`config.mk`:
```
export PLATFORM = ihp-sg13g2
export DESIGN_NAME = lcd_refresh_ctrl
export DESIGN_NICKNAME = d
export VERILOG_FILES = /design/src/rtl/lcd_pkg.sv /design/src/rtl/lcd_write_strobe.sv /design/src/rtl/lcd_refresh_ctrl.sv
export SDC_FILE = /design/constraint.sdc
export NUM_CORES = 1
export LEC_CHECK = 0
export BUFFER_PORTS_ARGS = -buffer_cell sg13g2_buf_2
export CAP_MARGIN = 20
export CORE_MARGIN = 17
export CORE_UTILIZATION = 56
export CTS_BUF_LIST = sg13g2_buf_8 sg13g2_buf_16
export DETAILED_ROUTE_END_ITERATION = 16
export PLACE_DENSITY_LB_ADDON = 0.25
export SETUP_SLACK_MARGIN = 0.1
export SYNTH_ARGS = -nofsm -noshare
export SYNTH_HDL_FRONTEND = slang
export SYNTH_SLANG_ARGS = --single-unit
```
`constraint.sdc`:
```
create_clock -name clk -period 3.3 [get_ports clk]
set_input_delay 0.99 -clock clk [delete_from_list [all_inputs] [get_ports clk]]
set_output_delay 0.99 -clock clk [all_outputs]
set_load 0.02 [all_outputs]
```
`src/rtl/lcd_pkg.sv`:
```
// Shared constants and types for the HD44780 refresh sequencer.
// Latency: n/a (declarations only).
// Backpressure: n/a.
package lcd_pkg;

    localparam logic [7:0] FUNC_SET = 8'h38;
    localparam logic [7:0] DISP_ON  = 8'h0C;
    localparam logic [7:0] ENTRY    = 8'h06;
    localparam logic [7:0] CLEAR    = 8'h01;
    localparam logic [7:0] LINE1    = 8'h80;
    localparam logic [7:0] LINE2    = 8'hC0;

    typedef enum logic [2:0] {PWR, INIT, ADDR, FETCH, WRITE} top_state_t;

    typedef enum logic [1:0] {PH_IDLE, PH_SETUP, PH_EHI, PH_HOLD} strobe_phase_t;

    // One panel write: register select, bus byte and E-low hold length.
    typedef struct packed {
        logic        rs;
        logic [7:0]  data;
        logic [15:0] hold;
    } wr_req_t;

    function automatic logic [7:0] init_cmd(input logic [1:0] step);
        case (step)
            2'd0:    return FUNC_SET;
            2'd1:    return DISP_ON;
            2'd2:    return ENTRY;
            default: return CLEAR;
        endcase
    endfunction

endpackage

```
`src/rtl/lcd_write_strobe.sv`:
```
// Drives one panel write as SETUP / EHI / HOLD with RS and data held for the whole write.
// Latency: 1 + E_HIGH + hold cycles from the cycle after start; done is high in the last HOLD cycle.
// Backpressure: start is accepted only when idle or in the done cycle (back-to-back writes).
module lcd_write_strobe
    import lcd_pkg::*;
#(
    parameter int unsigned E_HIGH = 4
) (
    input  logic       clk,
    input  logic       rst,
    input  logic       start,
    input  wr_req_t    req,
    output logic       e,
    output logic       rs,
    output logic [7:0] data,
    output logic       done
);

    localparam logic [15:0] EHI_LAST = 16'(E_HIGH - 1);

    strobe_phase_t phase, phase_nxt;
    logic [15:0]   cnt, cnt_nxt;
    wr_req_t       req_q;
    logic          accept;

    assign accept = start && ((phase == PH_IDLE) || done);

    always_ff @(posedge clk or negedge rst) begin
        if (!rst) begin
            phase <= PH_IDLE;
            cnt   <= '0;
            req_q <= '0;
        end else begin
            phase <= phase_nxt;
            cnt   <= cnt_nxt;
            if (accept) req_q <= req;
        end
    end

    always_comb begin
        phase_nxt = phase;
        cnt_nxt   = cnt;
        case (phase)
            PH_IDLE:  if (accept) phase_nxt = PH_SETUP;
            PH_SETUP: begin
                phase_nxt = PH_EHI;
                cnt_nxt   = EHI_LAST;
            end
            PH_EHI: begin
                if (cnt == 16'd0) begin
                    phase_nxt = PH_HOLD;
                    cnt_nxt   = req_q.hold - 16'd1;
                end else begin
                    cnt_nxt = cnt - 16'd1;
                end
            end
            PH_HOLD: begin
                if (cnt == 16'd0) phase_nxt = accept ? PH_SETUP : PH_IDLE;
                else              cnt_nxt   = cnt - 16'd1;
            end
            default: phase_nxt = PH_IDLE;
        endcase
    end

    always_comb begin
        e    = (phase == PH_EHI);
        rs   = req_q.rs;
        data = req_q.data;
        done = (phase == PH_HOLD) && (cnt == 16'd0);
    end

endmodule

```
`src/rtl/lcd_refresh_ctrl.sv`:
```
// 16x2 HD44780 sequencer: power-up wait, init commands, then endless 32-slot line refresh.
// Latency: first command after PWR_WAIT cycles; frame = 2*(1+E_HIGH+CMD_WAIT) + 32*(3+E_HIGH+CMD_WAIT).
// Backpressure: none; panel is write-only and paced purely by the fixed hold timers.
module lcd_refresh_ctrl
    import lcd_pkg::*;
#(
    parameter int unsigned PWR_WAIT = 20000,
    parameter int unsigned E_HIGH   = 4,
    parameter int unsigned CMD_WAIT = 50,
    parameter int unsigned CLR_WAIT = 2000
) (
    input  logic       clk,
    input  logic       rst,
    input  logic [7:0] char_in,
    output logic [4:0] index,
    output logic       lcd_e,
    output logic       lcd_rs,
    output logic       lcd_rw,
    output logic [7:0] lcd_data,
    output logic       frame_done
);

    localparam logic [15:0] PWR_LAST = (PWR_WAIT > 0) ? 16'(PWR_WAIT - 1) : 16'd0;
    localparam logic [15:0] CMD_HOLD = 16'(CMD_WAIT);
    localparam logic [15:0] CLR_HOLD = 16'(CLR_WAIT);

    top_state_t  state, state_nxt;
    logic [15:0] pwr_cnt, pwr_cnt_nxt;
    logic [1:0]  step, step_nxt;
    logic        fetch_cnt, fetch_cnt_nxt;
    logic [4:0]  idx, idx_nxt;

    logic        start;
    wr_req_t     req;
    logic        wr_done;

    always_ff @(posedge clk or negedge rst) begin
        if (!rst) begin
            state     <= PWR;
            pwr_cnt   <= '0;
            step      <= '0;
            fetch_cnt <= 1'b0;
            idx       <= '0;
        end else begin
            state     <= state_nxt;
            pwr_cnt   <= pwr_cnt_nxt;
            step      <= step_nxt;
            fetch_cnt <= fetch_cnt_nxt;
            idx       <= idx_nxt;
        end
    end

    always_comb begin
        state_nxt     = state;
        pwr_cnt_nxt   = pwr_cnt;
        step_nxt      = step;
        fetch_cnt_nxt = fetch_cnt;
        idx_nxt       = idx;
        case (state)
            PWR: begin
                if (pwr_cnt == PWR_LAST) begin
                    state_nxt = INIT;
                    step_nxt  = 2'd0;
                end else begin
                    pwr_cnt_nxt = pwr_cnt + 16'd1;
                end
            end
            INIT: begin
                if (wr_done) begin
                    if (step == 2'd3) state_nxt = ADDR;
                    else              step_nxt  = step + 2'd1;
                end
            end
            ADDR: begin
                if (wr_done) begin
                    state_nxt     = FETCH;
                    fetch_cnt_nxt = 1'b0;
                end
            end
            FETCH: begin
                // Two cycles so the registered display list has answered for the new index.
                if (fetch_cnt) state_nxt     = WRITE;
                else           fetch_cnt_nxt = 1'b1;
            end
            WRITE: begin
                if (wr_done) begin
                    if (idx == 5'd15) begin
                        state_nxt = ADDR;
                        idx_nxt   = 5'd16;
                    end else if (idx == 5'd31) begin
                        state_nxt = ADDR;
                        idx_nxt   = 5'd0;
                    end else begin
                        state_nxt     = FETCH;
                        fetch_cnt_nxt = 1'b0;
                        idx_nxt       = idx + 5'd1;
                    end
                end
            end
            default: state_nxt = PWR;
        endcase
    end

    // Next write is requested in the done cycle of the previous one so SETUP follows with no gap.
    always_comb begin
        start      = 1'b0;
        req        = '{rs: 1'b0, data: 8'h00, hold: CMD_HOLD};
        frame_done = 1'b0;
        case (state)
            PWR: begin
                if (pwr_cnt == PWR_LAST) begin
                    start    = 1'b1;
                    req.data = FUNC_SET;
                end
            end
            INIT: begin
                if (wr_done) begin
                    start = 1'b1;
                    if (step == 2'd3) begin
                        req.data = LINE1;
                    end else begin
                        req.data = init_cmd(step + 2'd1);
                        if (step == 2'd2) req.hold = CLR_HOLD;
                    end
                end
            end
            FETCH: begin
                if (fetch_cnt) begin
                    start    = 1'b1;
                    req.rs   = 1'b1;
                    req.data = char_in;
                end
            end
            WRITE: begin
                if (wr_done && idx == 5'd15) begin
                    start    = 1'b1;
                    req.data = LINE2;
                end else if (wr_done && idx == 5'd31) begin
                    start      = 1'b1;
                    req.data   = LINE1;
                    frame_done = 1'b1;
                end
            end
            default: ;
        endcase
    end

    lcd_write_strobe #(
        .E_HIGH (E_HIGH)
    ) u_strobe (
        .clk   (clk),
        .rst   (rst),
        .start (start),
        .req   (req),
        .e     (lcd_e),
        .rs    (lcd_rs),
        .data  (lcd_data),
        .done  (wr_done)
    );

    assign index  = idx;
    assign lcd_rw = 1'b0;

endmodule
```
==> results of run 1 <==
## cells by family after synthesis
kind of cell              count (synthesis)
AOI/OAI and AO/OA                        73
xor gates and xnor gates                 23
buffers and inverters                    39
DFF                                      57
muxes                                    10
other                                     1
and+or+nand+nor                         145
## area by class of cell
cell class                      count  share of cell area
Sequential cell                    57               0.419
Multi-Input combinational cell    251               0.389
Clock buffer                       17               0.112
Timing Repair Buffer               47              0.0580
Inverter                           18              0.0147
Clock inverter                      7             0.00572
Tie cell                            1             0.00109
## layer usage
metal   global-route usage  wire [um]  vias up  part of all wire
Metal5                   0          0        -                 0
Metal4             0.00104        321        0             0.033
Metal3               0.122       4150       57              0.43
Metal2               0.205       5110     1179              0.53
Metal1                   -          -     1360                 -
## final timing paths
check                           slack, ps            start          endpoint  cells past startpoint
worst min-delay path                  280       pwr_cnt[3]        pwr_cnt[3]                      1
max in group asynchronous            1830              rst  u_strobe.data[2]                      3
worst max register to register       1500         state[0]  u_strobe.data[2]                      7
worst max-delay path                  490  u_strobe.cnt[7]        frame_done                      6
min in group asynchronous             940              rst        pwr_cnt[1]                      1
worst min register to register        280       pwr_cnt[3]        pwr_cnt[3]                      1
## registers in the layout (all words and copies together) (netlist names)
register / count
fetch_cnt: 1
index: 5
pwr_cnt: 16
state: 3
step: 2
u_strobe.cnt: 16
u_strobe.data: 8
u_strobe.phase: 2
u_strobe.req_q: 3
u_strobe.rs: 1
## through the flow
step	hold slack (ps)	total power (W)
2_1_floorplan	255	0.000940
3_5_place_dp	273	0.000953
3_3_place_gp	265	0.000953
6_report	279	0.00194
4_1_cts	282	0.00195
5_1_grt	301	0.00199
## layout by cell type, fill, tap and decap left out, types with 9 or more instances in the layout
cell type,Yosys,final
buf_2,2,25
mux2_1,10,10
nor2_1,23,23
inv_1,18,25
nand4_1,11,11
nand2_1,24,24
nor3_1,17,17
dfrbpq_1,57,57
nand3_1,25,25
xnor2_1,14,14
buf_1,18,22
buf_16,0,16
a21oi_1,26,26
xor2_1,9,9
o21ai_1,30,30
## power breakdown
part	total [W]	internal, W	switching [W]
Combinational	0.0000146	0.00000418	0.0000104
Sequential	0.000930	0.000930	0
Clock	0.000999	0.000730	0.000269
Total	0.00194	0.00166	0.000279
==> metrics, run 1 <==
Synth Area per Inst=between 15 and 20 sq um; H-tree levels=4; Max-slew headroom=0.818; hold buffers post-CTS=0; status=finished with violations; Yosys reg bits=57; Worst Path Max Fanout=6; fin crit share=0.850; non-filler cells, final=around 400; Fillers=approximately 460; Synth area leader=dfrbpq_1; Setup WS pre-CTS=855 ps; max-fanout violation count=1; failing checks=max-fanout violations; initial antenna violation count=0; post-CTS sizing=0; Design Area, Final=6660 sq um; Worst Path Required=2310 ps; Distinct cells, synth=31; pwr/cell area=a little under 300 nW/um^2; fin nets=403; P&R area growth vs syn=17.7%; sequential area share after synthesis=0.493; crit-path cells=nor4_2 -> and3_1 -> nand4_1 -> nor2_1 -> and3_1 -> buf_2; vias in the first global route=around 2700; Startpoint Class=flop; Post CTS Setup Buffer Count=0; Clock transition at path regs=30 ps; Pins Over Slew Limit=0; DRT Wirelength=9580 um; Crit-path slowest cell=nand4_1; RSZ-0062 raised after global routing=no; Crit Path Class=flop to output pin; post-DP HPWL=7110 um; static leakage=247 nW; Hold Crit Class=flop to flop; Area contributors post-synth=dfrbpq_1 49%, o21ai_1 4.8%, a21oi_1 4.2%, nand3_1 4.0%, xnor2_1 3.6%; Clock Tree Root=buf_8; CP max stage delay=310 ps; core box area=9810 sq um; share of layout cells above drive strength 1=0.118; Fmax=0.356 GHz; initial core utilization=0.577; worst vdd ir=3.60 mV; Syn Inst Count=roughly 350; Synth Warn #=1; simple-gate share of the synthesized area=0.240; chip height=135 um; CTS tree=done; Die Span X=135 um; syn_nets=358; placed cells=about 370; final hold vios=0; Worst Path Buf+Inv=1; Inserted Clock Buffers=17; most common library cells after synthesis=57 x dfrbpq_1, 30 x o21ai_1, 26 x a21oi_1; most common cell in the synthesized netlist=dfrbpq_1; final core utilization=0.679; Starting DRT DRC Count=181; first-pass GRT wire length=around 16000 um; die area=18100 sq um; GPL Wtd Cong=between 0.4 and 0.5; post-synthesis cell area=5660 sq um; XOR/XNOR share of the synthesized area=0.0590; Top Ports=27; Std-Cell Rows=26; post-layout minimum cycle time=2810 ps; Port Buffer Count=25; Num Clock Sinks=57; number of diodes=0; top cell family by delay on the critical path=simple AND/OR/NAND/NOR gates; Synth top area share=0.493; final setup TNS=0 ps; Antenna Nets Post-Route=0; compound-gate portion of the synthesized area=0.127; DR WL/cell=24.1 um; final setup violation count=0; main combinational cell family by area after synthesis=simple AND/OR/NAND/NOR gates; crit end category=output pin; worst slew pin tran=457 ps; fraction of synthesized area in multiplexers=0.0320; ys flop type=dfrbpq_1; grt ovf=0; MaxCap Viol Count=0; Remaining DRCs=0; footprint of the multi-input gates=2590 sq um; TritonRoute pass-1 iters=5; clock skew=10.6 ps; critical path arrival=1820 ps; FF/Latch Area=approximately 2800 sq um; Tapcell Cnt=0; vias per inst=between 6 and 7; largest net degree at the start of global routing=17; most used cell along the critical path=and3_1; Clock Latency Late Sink=290 ps; DR vias=2596; DP Area=around 5900 sq um; GRT Overall Usage=0.0796; Clock Path Buffers=2; Worst Slack Setup Final=494 ps
Power figures use the tool's default switching activity.
==> inputs of run 2 (changes only) <==
- CORE_MARGIN: 17 -> 25
- MAX_ROUTING_LAYER: default -> Metal4
==> run 2 against run 1 <==
Clock skew is 7.6 ps lower. Critical endpoint unchanged. First-iteration DRC count is 20% lower. The run still ends with max-fanout violations unresolved. Final cell count stayed put. Via count is 0.96% higher. Setup slack better by 24 ps. Total power is 0.61% lower.
==> metrics, run 2 (synthesis results as in run 1) <==
Std-Cell Rows=26 (unchanged); Starting DRT DRC Count=145 (-20%); Pins Over Slew Limit=0 (unchanged); Die Span X=151 um (+12%); final setup TNS=0 ps (unchanged); clock skew=2.96 ps (-7.60 ps); TritonRoute pass-1 iters=5 (unchanged); chip height=151 um (+12%); CTS tree=done; die area=22700 sq um (+25%); Reg power frac=0.482 (+0.003); initial antenna violation count=0 (unchanged); Fmax=0.359 GHz (+0.88%); Worst Path Required=2310 ps (about the same); crit-path cells=nor3_2 -> and2_1 -> nand4_1 -> nor2_1 -> and3_1 -> buf_2; Clock Path Buffers=2 (unchanged); share of layout cells above drive strength 1=0.118 (unchanged); CP max stage delay=290 ps (-20 ps); Remaining DRCs=0 (unchanged); Crit-path slowest cell=nand4_1; Sw Ratio=0.138 (-0.00515); Crit Path Class=flop to output pin; initial core utilization=0.577 (unchanged); GRT Overall Usage=0.0860 (+0.00640); Worst Path Buf+Inv=1 (unchanged); Psw=0.000267 W (-4.2%); GPL Wtd Cong=0.565 (+24%); final hold vios=0 (unchanged); Comb pwr share=0.008 (about the same); grt ovf=0 (unchanged); post-DP HPWL=7420 um (+4.3%); largest net degree at the start of global routing=17 (unchanged); final setup violation count=0 (unchanged); first-pass GRT wire length=15800 um (-2.2%); number of diodes=0 (unchanged); Post CTS Setup Buffer Count=0 (unchanged); RSZ-0062 raised after global routing=no; failing checks=max-fanout violations; DR WL/cell=24.3 um (+0.86%); Clk pwr share=0.511 (-0.003); Max-slew headroom=0.798 (-0.0200); Worst Path Max Fanout=7 (+1); MaxCap Viol Count=0 (unchanged); pwr/cell area=290 nW/um^2 (-0.61%); Startpoint Class=flop; vias in the first global route=2708 (-0.44%); non-filler cells, final=398 (unchanged); Clock transition at path regs=30 ps (about the same); Num Clock Sinks=57 (unchanged); post-CTS sizing=0 (unchanged); core box area=9810 sq um (unchanged); Tapcell Cnt=0 (unchanged); P&R area growth vs syn=17.7% (unchanged); fin crit share=0.843 (-0.00742); DR vias=2621 (+0.96%); static leakage=244 nW (-0.96%); Antenna Nets Post-Route=0 (unchanged); Hold Crit Class=flop to flop; Clock Latency Late Sink=290 ps (about the same); top cell family by delay on the critical path=simple AND/OR/NAND/NOR gates; commonest non-fill, non-tap cell in the layout=dfrbpq_1; post-layout minimum cycle time=2780 ps (-24.5 ps); fin nets=403 (unchanged); status=finished with violations; worst vdd ir=3.10 mV (-14%); placed cells=374 (unchanged); Top Ports=27 (unchanged); Fillers=456 (-1.3%); Port Buffer Count=25 (unchanged); hold buffers post-CTS=0 (unchanged); crit end category=output pin; most frequent cells in the layout=57 x dfrbpq_1, 30 x o21ai_1, 26 x a21oi_1; H-tree levels=4 (unchanged); worst slew pin tran=508 ps (+50.2 ps); Clock Tree Root=buf_8; Pint=0.00166 W (about the same); vias per inst=6.59 (+0.96%); max-fanout violation count=1 (unchanged); Inserted Clock Buffers=17 (unchanged); DRT Wirelength=9670 um (+0.86%); critical path arrival=1790 ps (-30 ps)
-- run 2: stage by stage --
stage          setup WS, ps  utilization  power, W  hold slack [ps]  instance area [sq um]
5_1_grt                 351        0.679   0.00198              283                   6660
2_1_floorplan          1140            -  0.000940              255                   5660
3_5_place_dp            842        0.599  0.000953              268                   5880
6_report                518        0.679   0.00193              275                   6660
4_1_cts                 509        0.679   0.00194              279                   6660
3_3_place_gp            886        0.599  0.000953              264                   5880
-- run 2: worst paths after layout --
| path | start | endpoint | slack (ps) | cells after the start |
|---|---|---|---|---|
| setup / recovery | u_strobe.cnt[1] | frame_done | 520 | 6 |
| setup reg to reg | state[0] | u_strobe.data[5] | 1460 | 7 |
| max in group asynchronous | rst | u_strobe.cnt[5] | 1640 | 4 |
| hold / removal | pwr_cnt[11] | pwr_cnt[11] | 270 | 1 |
| hold reg to reg | pwr_cnt[11] | pwr_cnt[11] | 270 | 1 |
| min in group asynchronous | rst | pwr_cnt[1] | 940 | 1 |
-- run 2: routing by layer --
metal   routed length, um  vias to the layer above  track usage
Metal2               5230                     1210        0.150
Metal5                  0                        -            -
Metal3               4260                       49        0.103
Metal1                  -                     1362            -
Metal4                182                        0            0
-- run 2: area by class of cell --
| type | instances | area, sq um | share of cell area |
|---|---|---|---|
| Clock inverter | 7 | 38.1 | 0.00572 |
| Tie cell | 1 | 7.26 | 0.00109 |
| Multi-Input combinational cell | 251 | 2590 | 0.389 |
| Inverter | 18 | 98.0 | 0.0147 |
| Sequential cell | 57 | 2790 | 0.419 |
| Timing Repair Buffer | 47 | 386 | 0.0580 |
| Clock buffer | 17 | 749 | 0.112 |
-- run 2: worst register-to-register path, stage delays in order, from the launching register on --
cell	delay (ps)
dfrbpq_1	200
buf_1	140
nor3_1	240
nand3_1	300
o21ai_1	230
a21o_1	180
buf_1	210
mux2_1	210
-- run 2: power by group through the flow --
stage | logic [W] | clock network, W | registers [W]
floorplan | 0.000000956 | 0 | 0.000939
finish | 0.0000149 | 0.000986 | 0.000931
detailed placement | 0.0000151 | 0 | 0.000938
global route | 0.0000167 | 0.00103 | 0.000930
CTS | 0.0000153 | 0.000997 | 0.000930
global placement | 0.0000148 | 0 | 0.000938
